`src/rtl/guard_rst_ctrl_if.sv`:
```
`default_nettype none
// ============================================================================
// Module      : guard_rst_ctrl_if
// Description : Signal bundle between the read/write guards, the monitored
//               slave and guard_rst_ctrl. The controller uses the slave
//               modport. The guard/slave side uses the master modport.
// Revision    : 1.0 - initial release
// ============================================================================
interface guard_rst_ctrl_if #(
  parameter int RST_CNT_WIDTH = 8
);
  logic                     rd_reset_req_i;
  logic                     wr_reset_req_i;
  logic                     slv_idle_i;
  logic                     irq_ack_i;
  logic                     isolate_o;
  logic                     slv_rst_o;
  logic                     reset_clear_o;
  logic                     busy_o;
  logic [1:0]               cause_o;
  logic [RST_CNT_WIDTH-1:0] rst_cnt_o;
  logic                     irq_o;

  modport slave (
    input  rd_reset_req_i, wr_reset_req_i, slv_idle_i, irq_ack_i,
    output isolate_o, slv_rst_o, reset_clear_o, busy_o, cause_o, rst_cnt_o, irq_o
  );

  modport master (
    output rd_reset_req_i, wr_reset_req_i, slv_idle_i, irq_ack_i,
    input  isolate_o, slv_rst_o, reset_clear_o, busy_o, cause_o, rst_cnt_o, irq_o
  );
endinterface
`default_nettype wire

```
`src/rtl/guard_rst_ctrl.sv`:
```
`default_nettype none
// ============================================================================
// Module      : guard_rst_ctrl
// Description : Consumes reset requests from the read/write guards. It isolates
//               the slave, waits for drain, pulses the slave reset, recovers,
//               and then handshakes reset_clear back to the guards. It latches
//               the request cause and counts completed sequences (saturating).
//               Optional feature macro: GUARD_RST_CTRL_IRQ_EN (reset-event irq).
// Revision    : 1.0 - initial release
// ============================================================================
module guard_rst_ctrl #(
  parameter int ISO_CYCLES    = 16,
  parameter int RST_CYCLES    = 8,
  parameter int REC_CYCLES    = 4,
  parameter int TMR_WIDTH     = 8,
  parameter int RST_CNT_WIDTH = 8
) (
  input  logic               clk_i,
  input  logic               rst_i,
  guard_rst_ctrl_if.slave    bus
);

  localparam logic [TMR_WIDTH-1:0] c_iso_last = TMR_WIDTH'(ISO_CYCLES - 1);
  localparam logic [TMR_WIDTH-1:0] c_rst_last = TMR_WIDTH'(RST_CYCLES - 1);
  localparam logic [TMR_WIDTH-1:0] c_rec_last = TMR_WIDTH'(REC_CYCLES - 1);

  typedef enum logic [2:0] {
    S_IDLE    = 3'd0,
    S_ISOLATE = 3'd1,
    S_RESET   = 3'd2,
    S_RECOVER = 3'd3,
    S_CLEAR   = 3'd4
  } state_t;

  state_t                   r_state, w_state_nxt;
  logic [TMR_WIDTH-1:0]     r_tmr, w_tmr_nxt;
  logic [1:0]               r_cause, w_cause_nxt;
  logic [RST_CNT_WIDTH-1:0] r_rst_cnt, w_rst_cnt_nxt;
  logic                     r_isolate, r_slv_rst, r_reset_clear, r_busy;
  logic [1:0]               w_req_vec;
  logic                     w_req;
  logic                     w_start;

  assign w_req_vec = {bus.wr_reset_req_i, bus.rd_reset_req_i};
  assign w_req     = |w_req_vec;

  // Next-state, phase timer, cause and counter updates.
  always_comb begin
    w_state_nxt   = r_state;
    w_tmr_nxt     = r_tmr;
    w_cause_nxt   = r_cause;
    w_rst_cnt_nxt = r_rst_cnt;
    w_start       = 1'b0;
    case (r_state)
      S_IDLE: begin
        if (w_req) begin
          w_state_nxt = S_ISOLATE;
          w_tmr_nxt   = '0;
          w_cause_nxt = w_req_vec;
          w_start     = 1'b1;
        end
      end
      S_ISOLATE: begin
        w_cause_nxt = r_cause | w_req_vec;
        if (bus.slv_idle_i || (r_tmr == c_iso_last)) begin
          w_state_nxt = S_RESET;
          w_tmr_nxt   = '0;
        end else begin
          w_tmr_nxt = r_tmr + 1'b1;
        end
      end
      S_RESET: begin
        if (r_tmr == c_rst_last) begin
          w_state_nxt = S_RECOVER;
          w_tmr_nxt   = '0;
        end else begin
          w_tmr_nxt = r_tmr + 1'b1;
        end
      end
      S_RECOVER: begin
        if (r_tmr == c_rec_last) begin
          w_state_nxt = S_CLEAR;
          w_tmr_nxt   = '0;
        end else begin
          w_tmr_nxt = r_tmr + 1'b1;
        end
      end
      S_CLEAR: begin
        // Guards must drop their requests before the sequence is complete.
        if (!w_req) begin
          w_state_nxt = S_IDLE;
          if (r_rst_cnt != {RST_CNT_WIDTH{1'b1}}) begin
            w_rst_cnt_nxt = r_rst_cnt + 1'b1;
          end
        end
      end
      default: begin
        w_state_nxt = S_IDLE;
        w_tmr_nxt   = '0;
      end
    endcase
  end

  // State register; outputs are registered decodes of the next state.
  always_ff @(posedge clk_i) begin
    if (rst_i) begin
      r_state       <= S_IDLE;
      r_tmr         <= '0;
      r_cause       <= '0;
      r_rst_cnt     <= '0;
      r_isolate     <= 1'b0;
      r_slv_rst     <= 1'b0;
      r_reset_clear <= 1'b0;
      r_busy        <= 1'b0;
    end else begin
      r_state       <= w_state_nxt;
      r_tmr         <= w_tmr_nxt;
      r_cause       <= w_cause_nxt;
      r_rst_cnt     <= w_rst_cnt_nxt;
      r_isolate     <= (w_state_nxt != S_IDLE);
      r_slv_rst     <= (w_state_nxt == S_RESET);
      r_reset_clear <= (w_state_nxt == S_CLEAR);
      r_busy        <= (w_state_nxt != S_IDLE);
    end
  end

  assign bus.isolate_o     = r_isolate;
  assign bus.slv_rst_o     = r_slv_rst;
  assign bus.reset_clear_o = r_reset_clear;
  assign bus.busy_o        = r_busy;
  assign bus.cause_o       = r_cause;
  assign bus.rst_cnt_o     = r_rst_cnt;

`ifdef GUARD_RST_CTRL_IRQ_EN
  logic r_irq;

  // Interrupt is set when a sequence starts. Set has priority over acknowledge.
  always_ff @(posedge clk_i) begin
    if (rst_i) begin
      r_irq <= 1'b0;
    end else if (w_start) begin
      r_irq <= 1'b1;
    end else if (bus.irq_ack_i) begin
      r_irq <= 1'b0;
    end
  end

  assign bus.irq_o = r_irq;
`else
  logic w_unused_irq_ack;
  assign w_unused_irq_ack = bus.irq_ack_i;
  assign bus.irq_o        = 1'b0;
`endif

`ifndef SYNTHESIS
  initial begin
    if (ISO_CYCLES < 1 || ISO_CYCLES > (1 << TMR_WIDTH))
      $error("guard_rst_ctrl: ISO_CYCLES out of range");
    if (RST_CYCLES < 1 || RST_CYCLES > (1 << TMR_WIDTH))
      $error("guard_rst_ctrl: RST_CYCLES out of range");
    if (REC_CYCLES < 1 || REC_CYCLES > (1 << TMR_WIDTH))
      $error("guard_rst_ctrl: REC_CYCLES out of range");
  end

  a_slv_rst_only_in_reset: assert property (@(posedge clk_i) disable iff (rst_i)
    r_slv_rst |-> (r_state == S_RESET && r_isolate));
`endif

endmodule
`default_nettype wire

```
`src/flat_wrapper.sv`:
```
// flat-port wrapper written by rule: the top's interface ports become plain ports
module guard_rst_ctrl_flat 
#(
  parameter int ISO_CYCLES    = 16,
  parameter int RST_CYCLES    = 8,
  parameter int REC_CYCLES    = 4,
  parameter int TMR_WIDTH     = 8,
  parameter int RST_CNT_WIDTH = 8
)
  (clk_i, rst_i, bus_rd_reset_req_i, bus_wr_reset_req_i, bus_slv_idle_i, bus_irq_ack_i, bus_isolate_o, bus_slv_rst_o, bus_reset_clear_o, bus_busy_o, bus_cause_o, bus_rst_cnt_o, bus_irq_o);
  guard_rst_ctrl_if #(.RST_CNT_WIDTH(RST_CNT_WIDTH)) bus_i ();
  input  logic clk_i;
  input  logic rst_i;
  input wire logic [$bits(bus_i.rd_reset_req_i)-1:0] bus_rd_reset_req_i;
  input wire logic [$bits(bus_i.wr_reset_req_i)-1:0] bus_wr_reset_req_i;
  input wire logic [$bits(bus_i.slv_idle_i)-1:0] bus_slv_idle_i;
  input wire logic [$bits(bus_i.irq_ack_i)-1:0] bus_irq_ack_i;
  output wire logic [$bits(bus_i.isolate_o)-1:0] bus_isolate_o;
  output wire logic [$bits(bus_i.slv_rst_o)-1:0] bus_slv_rst_o;
  output wire logic [$bits(bus_i.reset_clear_o)-1:0] bus_reset_clear_o;
  output wire logic [$bits(bus_i.busy_o)-1:0] bus_busy_o;
  output wire logic [$bits(bus_i.cause_o)-1:0] bus_cause_o;
  output wire logic [$bits(bus_i.rst_cnt_o)-1:0] bus_rst_cnt_o;
  output wire logic [$bits(bus_i.irq_o)-1:0] bus_irq_o;
  assign bus_i.rd_reset_req_i = bus_rd_reset_req_i;
  assign bus_i.wr_reset_req_i = bus_wr_reset_req_i;
  assign bus_i.slv_idle_i = bus_slv_idle_i;
  assign bus_i.irq_ack_i = bus_irq_ack_i;
  assign bus_isolate_o = bus_i.isolate_o;
  assign bus_slv_rst_o = bus_i.slv_rst_o;
  assign bus_reset_clear_o = bus_i.reset_clear_o;
  assign bus_busy_o = bus_i.busy_o;
  assign bus_cause_o = bus_i.cause_o;
  assign bus_rst_cnt_o = bus_i.rst_cnt_o;
  assign bus_irq_o = bus_i.irq_o;
  guard_rst_ctrl #(.ISO_CYCLES(ISO_CYCLES), .RST_CYCLES(RST_CYCLES), .REC_CYCLES(REC_CYCLES), .TMR_WIDTH(TMR_WIDTH), .RST_CNT_WIDTH(RST_CNT_WIDTH)) u_core (.clk_i(clk_i), .rst_i(rst_i), .bus(bus_i));
endmodule
```
`config.mk`:
```
export PLATFORM = ihp-sg13g2
export DESIGN_NAME = guard_rst_ctrl_flat
export DESIGN_NICKNAME = d
export VERILOG_FILES = /design/src/rtl/guard_rst_ctrl_if.sv /design/src/rtl/guard_rst_ctrl.sv /design/src/flat_wrapper.sv
export SDC_FILE = /design/constraint.sdc
export NUM_CORES = 1
export LEC_CHECK = 0
export BUFFER_PORTS_ARGS = -buffer_cell sg13g2_buf_2
export CORE_MARGIN = 17
export CORE_UTILIZATION = 51
export DETAILED_ROUTE_END_ITERATION = 6
export PLACE_DENSITY = 0.83
export REMOVE_ABC_BUFFERS = 1
export SYNTH_ARGS = -nofsm -noshare
export SYNTH_HDL_FRONTEND = slang
export SYNTH_SLANG_ARGS = --single-unit
```
`constraint.sdc`:
```
create_clock -name clk_i -period 1 [get_ports clk_i]
set_input_delay 0.2 -clock clk_i [delete_from_list [all_inputs] [get_ports clk_i]]
set_output_delay 0.2 -clock clk_i [all_outputs]
set_load 0.05 [all_outputs]
```
==> qor.csv, run 1 <==
stage;metric;value;unit
route;avgRoutedWirePerCell;20.5;um
route;drc_errors;0;
cells_and_area;regArea;1140;um2
route;first_pass_iters;4;
timing;skew;0.00946;ns
timing;drv_fanout;0;
worst_setup_path;path_class;reg -> reg;
timing;worst_pin_slew;0.259;ns
min_path;min_delay_path_depth;3;
route;routed_via_density;5.80;
grt;grt_max_degree;9;
power;peakVddDrop;4000;uV
placement;io_buffers;18;
clocking;clkTransAtPathRegs;0.08;ns
yosys;syn_avg_cell_area;15.9;um2
worst_setup_path;path_max_fanout;3;
cells_and_area;drive_gt1_frac;0.290;
floorplanning;die_area;10600;um2
grt;grt_pass1_vias;1327;
timing;max-slew-margin-rel;0.897;
timing;finalHoldViolCount;0;
cells_and_area;final_util;0.738;
timing;tns;-0.470;ns
floorplanning;coreArea;4410;um2
route;drt_iter0_drc;112;
yosys;synthCells;153;
cells_and_area;diodes;0;
clocking;cts.path.max_buffers;2;
yosys;synth-simple-area-share;0.301;
yosys;ys.warnings.count;1;
floorplanning;ios;21;
worst_setup_path;crit_chain;or4_1, nor3_2, mux2_2, and2_1, nor4_2;
floorplanning;num_rows;17;
grt;busiest_layer;Metal2;
floorplanning;tap_cells;0;
placement;gp_congestion;0.448;
yosys;synth_compound_area_frac;0.127;
power;powerDensity;554;nW/um2
yosys;synth_comb_area_leader;simple AND/OR/NAND/NOR gates;
yosys;synthXorXnorAreaFrac;0.0358;
grt;grt_util_metal4;0.00686;
worst_setup_path;critical_path_required;1.07;ns
worst_setup_path;path_buf_inv;0;
power;leakage;0.0910;uW
grt;use_metal3;0.0822;
grt;use_metal2;0.193;
timing;layout_min_cycle_time;1.07;ns
yosys;ys_seq_area_frac;0.463;
worst_setup_path;critical-path-max-stage-delay;0.25;ns
floorplanning;start_util;0.551;
clocking;hold_buffers;0;
route;ant_nets;0;
clocking;cts_buffers;5;
worst_setup_path;cp_data_arrival_time;1.14;ns
min_path;hp-class;in -> reg;
placement;hpwl;3530;um
timing;whs;0.262;ns
flow_run;cap_violations;0;
cells_and_area;n_fill_cell;194;
status;violations;negative setup slack;
route;routed_wl;4950;um
timing;post-route-period-util;1.07;
cells_and_area;nets;248;
worst_setup_path;cp.depth;5;
grt;grt_pass1_wl;7850;um
clocking;htreeDepth;2;
timing;layout_setup_ws;-0.0733;ns
floorplanning;die_h;103;um
worst_setup_path;worst_setup_path_start_kind;flop;
worst_setup_path;worst_path_max_delay_cell;or4_1;
floorplanning;die_w;103;um
timing;max_freq;932;MHz
clocking;cts.sinks;23;
yosys;synth_mux_area_frac;0.0231;
clocking;clock_latency;0.20;ns
yosys;yosysUniqueCellTypes;31;
cells_and_area;syn_to_final_growth;34.0;%
grt;antenna_found_initial;0;
grt;overflow;0;
status;status;finished, violations left;
route;vias;1398;
cells_and_area;multi_input_area;1280;um2
clocking;root_buffer;buf_2;
timing;finalSetupViolCount;13;
worst_setup_path;cpLargestDelayFamily;simple AND/OR/NAND/NOR gates;
worst_setup_path;crit_path_end_kind;flop;
worst_setup_path;r2r_cells;5;
grt;grt_usage;0.0665;
yosys;ys_ff_latch;23;
timing;slew_viol_final;0;
yosys;synth_ff_type;dfrbpq_1;
timing;rsz0062_at_grt;true;
clocking;tritoncts;done;
yosys;synthesis.area;2430;um2
## worst min-delay path, stage by stage
cell    delay [ns]
buf_2         0.10
buf_1         0.10
nor2_1        0.04
## Yosys cell counts (2+ instances only)
library cell   n  area (um2)
a221oi_1       2        29.0
nor2_1        22         160
nor4_2         3        65.3
nor2b_1        7        63.5
buf_1          5        36.3
xnor2_1        6        87.1
nand2_1        7        50.8
o21ai_1       11        99.8
nor4_1         4        43.5
a22oi_1        2        21.7
a21oi_1       13         118
a21o_1         2        25.4
mux2_1         2        36.3
inv_1          6        32.7
nor3_1         6        54.4
and2_1         3        27.2
dfrbpq_1      23        1130
nor3_2         3        49.0
nand3_1        9        81.6
nand2b_1       3        27.2
or4_1          4        58.1
## metal layers
layer	up-vias	wire (um)
Metal2	616	2680
Metal1	706	-
Metal3	76	1800
Metal4	0	467
Metal5	-	0
## registers in the layout, summed over array words and instances, names as in the netlist
signal,cells
u_core.bus.cause_o,2
u_core.bus.slv_rst_o,1
u_core.bus.isolate_o,1
u_core.r_state,3
u_core.r_tmr,8
u_core.bus.rst_cnt_o,8
## report_power, final
| group | total [uW] | internal (uW) | switching (uW) |
|---|---|---|---|
| combinational | 232 | 90.8 | 141 |
| sequential | 1270 | 1260 | 10.3 |
| clock | 298 | 103 | 195 |
| total | 1800 | 1460 | 346 |
## per-stage QoR
stage	power, uW	area (um2)	worst slack, ns	std cells
2_1_floorplan	1420	2520	-0.143	168
3_3_place_gp	1500	3010	-0.0407	228
3_5_place_dp	1510	3010	-0.0789	228
4_1_cts	1800	3140	-0.0278	238
5_1_grt	1880	3260	-0.128	241
6_report	1800	3260	-0.0733	241
## logic make-up (layout without fill, tap and decap cells)
logic type	Yosys count	after routing
multiplexers	3	3
other	2	24
AND/OR/NAND/NOR	75	75
flip-flops	23	23
XOR/XNOR	6	6
buffers and inverters	13	79
AO/OA/AOI/OAI	31	31
## cell usage in the layout (no fill, tap or decap), types with 2 or more instances in the layout
| cell type | count |
|---|---|
| nor2b_2 | 2 |
| nand2b_1 | 2 |
| buf_4 | 2 |
| dfrbpq_2 | 7 |
| buf_2 | 32 |
| a21oi_2 | 7 |
| and2_1 | 3 |
| tiehi | 23 |
| or4_1 | 4 |
| nor2_1 | 19 |
| nor2_2 | 3 |
| o21ai_1 | 11 |
| nand2_1 | 7 |
| dfrbpq_1 | 16 |
| xnor2_1 | 6 |
| a221oi_1 | 2 |
| inv_1 | 7 |
| a22oi_1 | 2 |
| a21oi_1 | 7 |
| nand3_1 | 9 |
| nor4_2 | 4 |
| nor3_1 | 2 |
| nor2b_1 | 6 |
| buf_8 | 2 |
| nor4_1 | 3 |
| nor3_2 | 7 |
| buf_1 | 36 |
| mux2_1 | 2 |
## timing repair
action,in CTS,in global routing
setup buffers,4,3
pin swaps,11,19
endpoints found under the setup margin,21,21
resized for setup,13,21
## final cells by class
cell class,instances,area share
multi-input cells,115,0.392
flip-flops and latches,23,0.350
repair buffers,67,0.179
tie cells,24,0.0535
clock buffers,5,0.0139
inverters,6,0.0100
clock inverters,1,0.00167
## final timing paths
kind / to / slack [ns] / startpoint
hold reg to reg: u_core.bus.cause_o[1]$_SDFFE_PP0P_ / 0.32 / u_core.bus.cause_o[1]$_SDFFE_PP0P_
setup reg to reg: u_core.bus.slv_rst_o$_SDFF_PP0_ / -0.07 / u_core.r_tmr[7]$_SDFFE_PP0P_
setup / recovery: u_core.bus.slv_rst_o$_SDFF_PP0_ / -0.07 / u_core.r_tmr[7]$_SDFFE_PP0P_
hold / removal: u_core.r_tmr[0]$_SDFFE_PP0P_ / 0.26 / rst_i
(Power assumes the default switching activity.)
==> inputs of run 2 (changes only) <==
--- a/config.mk
+++ b/config.mk
@@ -9,7 +9,7 @@
 export CORE_MARGIN = 17
 export CORE_UTILIZATION = 51
 export DETAILED_ROUTE_END_ITERATION = 6
-export PLACE_DENSITY = 0.83
+export PLACE_DENSITY = 0.74
 export REMOVE_ABC_BUFFERS = 1
 export SYNTH_ARGS = -nofsm -noshare
 export SYNTH_HDL_FRONTEND = slang
==> run 2 against run 1 <==
- the flow still finishes with violations (negative setup slack)
- critical path depth unchanged
- final cell count up 3.7%
- routed wire length down 0.28%
- combinational power up 3%
- first-iteration DRC count up 3.6%
- clock power about the same
- total power up 0.29%
- core utilization up 1.7 points
- sequential share of layout area down 0.89 points
- die area unchanged
- critical endpoint is now u_core.r_state[0]$_SDFF_PP0_
- highest routed layer unchanged
==> qor.csv, run 2 (synthesized netlist as in run 1, its figures left out) <==
stage;metric;value;unit
power;p_comb_frac;0.132;
floorplanning;die_h;103;um
worst_setup_path;reg2reg_to;u_core.r_state[0]$_SDFF_PP0_;
grt;grt_pass1_wl;8350;um
route;vias;1371;
cells_and_area;layout_common_cells;buf_1, buf_2, tiehi;
power;peakVddDrop;4680;uV
worst_setup_path;worst_setup_path_start_kind;flop;
power;pwr-share-seq;0.704;
timing;max_freq;945;MHz
route;first_pass_iters;4;
cells_and_area;syn_to_final_growth;37.0;%
timing;layout_min_cycle_time;1.06;ns
timing;layout_setup_ws;-0.0578;ns
floorplanning;start_util;0.551;
cells_and_area;final_cell_count_no_fill;250;
power;clockPowerShare;0.164;
route;ant_nets;0;
cells_and_area;diodes;0;
timing;slew_viol_final;0;
clocking;cts.path.max_buffers;2;
power;leakage;0.0848;uW
worst_setup_path;path_class;reg -> reg;
power;powerDensity;543;nW/um2
timing;worst_pin_slew;0.237;ns
flow_run;cap_violations;0;
clocking;cts_buffers;5;
floorplanning;die_w;103;um
timing;tns;-0.278;ns
worst_setup_path;r2r_cells;5;
worst_setup_path;startpoint;u_core.r_tmr[4]$_SDFFE_PP0P_;
floorplanning;tap_cells;0;
route;routed_wl;4930;um
status;violations;negative setup slack;
power;swShare;0.191;
worst_setup_path;path_max_fanout;3;
timing;skew;0.0109;ns
clocking;htreeDepth;2;
timing;rsz0062_at_grt;true;
min_path;hp-class;in -> reg;
clocking;clock_latency;0.20;ns
timing;drv_fanout;0;
worst_setup_path;r2r-start;u_core.r_tmr[4]$_SDFFE_PP0P_;
clocking;root_buffer;buf_2;
floorplanning;num_rows;17;
grt;grt_usage;0.0692;
placement;gp_congestion;0.451;
worst_setup_path;cp_data_arrival_time;1.15;ns
placement;place_area;3020;um2
floorplanning;coreArea;4410;um2
cells_and_area;fin_area;3330;um2
placement;placed_cells;230;
timing;max-slew-margin-rel;0.905;
placement;hpwl;3690;um
cells_and_area;drive_gt1_frac;0.276;
route;drc_errors;0;
route;avgRoutedWirePerCell;19.7;um
status;status;finished, violations left;
power;power;1810;uW
timing;finalSetupViolCount;10;
clocking;clkTransAtPathRegs;0.07;ns
worst_setup_path;crit_path_end_kind;flop;
cells_and_area;final_util;0.755;
route;routed_via_density;5.48;
clocking;tritoncts;done;
grt;grt_pass1_vias;1383;
grt;antenna_found_initial;0;
route;wl_metal2;2860;um
power;switching_power;346;uW
cells_and_area;final_common_cell;buf_1;
route;dr_wl_metal4;210;um
worst_setup_path;critical_path.endpoint;u_core.r_state[0]$_SDFF_PP0_;
floorplanning;die_area;10600;um2
grt;overflow;0;
timing;post-route-period-util;1.06;
worst_setup_path;critical_path_required;1.10;ns
clocking;cts.sinks;23;
worst_setup_path;rrSetupSlack;-0.06;ns
route;drt_iter0_drc;116;
power;p_int;1460;uW
placement;io_buffers;18;
grt;grt_max_degree;9;
timing;finalHoldViolCount;0;
floorplanning;ios;21;
cells_and_area;nets;257;
clocking;hold_buffers;0;
route;metal3WireLength;1870;um
run 2: cell count changes in the layout (fill, tap and decap cells not counted), moves of 2 or more:
| cell | delta |
|---|---|
| dfrbpq_1 | +2 |
| buf_1 | +7 |
| dfrbpq_2 | -2 |
| buf_2 | +2 |
run 2: worst min path at each step:
| stage | cells after the start | endpoint | slack [ns] | start |
|---|---|---|---|---|
| after floorplan | 1 | u_core.bus.rst_cnt_o[6]$_SDFFE_PP0P_ | 0.25 | rst_i |
| after global placement | 2 | u_core.bus.rst_cnt_o[7]$_SDFFE_PP0P_ | 0.29 | u_core.bus.rst_cnt_o[7]$_SDFFE_PP0P_ |
| after detailed placement | 2 | u_core.bus.rst_cnt_o[7]$_SDFFE_PP0P_ | 0.30 | u_core.bus.rst_cnt_o[7]$_SDFFE_PP0P_ |
| after CTS | 3 | u_core.r_tmr[0]$_SDFFE_PP0P_ | 0.25 | rst_i |
| after global routing | 4 | u_core.bus.cause_o[0]$_SDFFE_PP0P_ | 0.26 | bus_rd_reset_req_i |
| final | 3 | u_core.r_tmr[0]$_SDFFE_PP0P_ | 0.26 | rst_i |
run 2: layer usage:
layer   global-route usage  vias up  share of wire
Metal1                   -      726              -
Metal2               0.201      602           0.58
Metal3              0.0907       43           0.38
Metal4                   0        0          0.043
Metal5                   0        -              0
run 2: worst max-delay path: stages, from the launching register on:
cell and delay (ns):
dfrbpq_1 0.21, or4_1 0.24, nor3_2 0.12, mux2_2 0.21, a221oi_1 0.13, nor2_1 0.05
run 2: stage by stage:
stage               hold WS, ns  setup WS, ns
floorplan                 0.250        -0.143
global placement          0.293       -0.0511
detailed placement        0.301       -0.0974
CTS                       0.251       -0.0469
global route              0.255        -0.118
finish                    0.259       -0.0578
run 2: cell type report:
type                            count  area, um2
Timing Repair Buffer               76        660
Multi-Input combinational cell    115       1280
Tie cell                           24        174
Clock buffer                        5       45.4
Inverter                            6       32.7
Sequential cell                    23       1140
Clock inverter                      1       5.44
Fill cell                         195       1080
run 2: timing repair:
| item | CTS | global route |
|---|---|---|
| setup endpoints to repair | 19 | 21 |
| hold endpoints to repair | 0 | 0 |
| resized for setup | 15 | 15 |
| setup buffers | 10 | 6 |
| pin swaps | 10 | 14 |
run 2: power by group through the flow:
| stage | combinational, uW | clock [uW] | sequential, uW |
|---|---|---|---|
| 2_1_floorplan | 93.2 | 0 | 1330 |
| 3_3_place_gp | 208 | 0 | 1300 |
| 3_5_place_dp | 214 | 0 | 1300 |
| 4_1_cts | 229 | 311 | 1270 |
| 5_1_grt | 264 | 350 | 1270 |
| 6_report | 239 | 297 | 1270 |
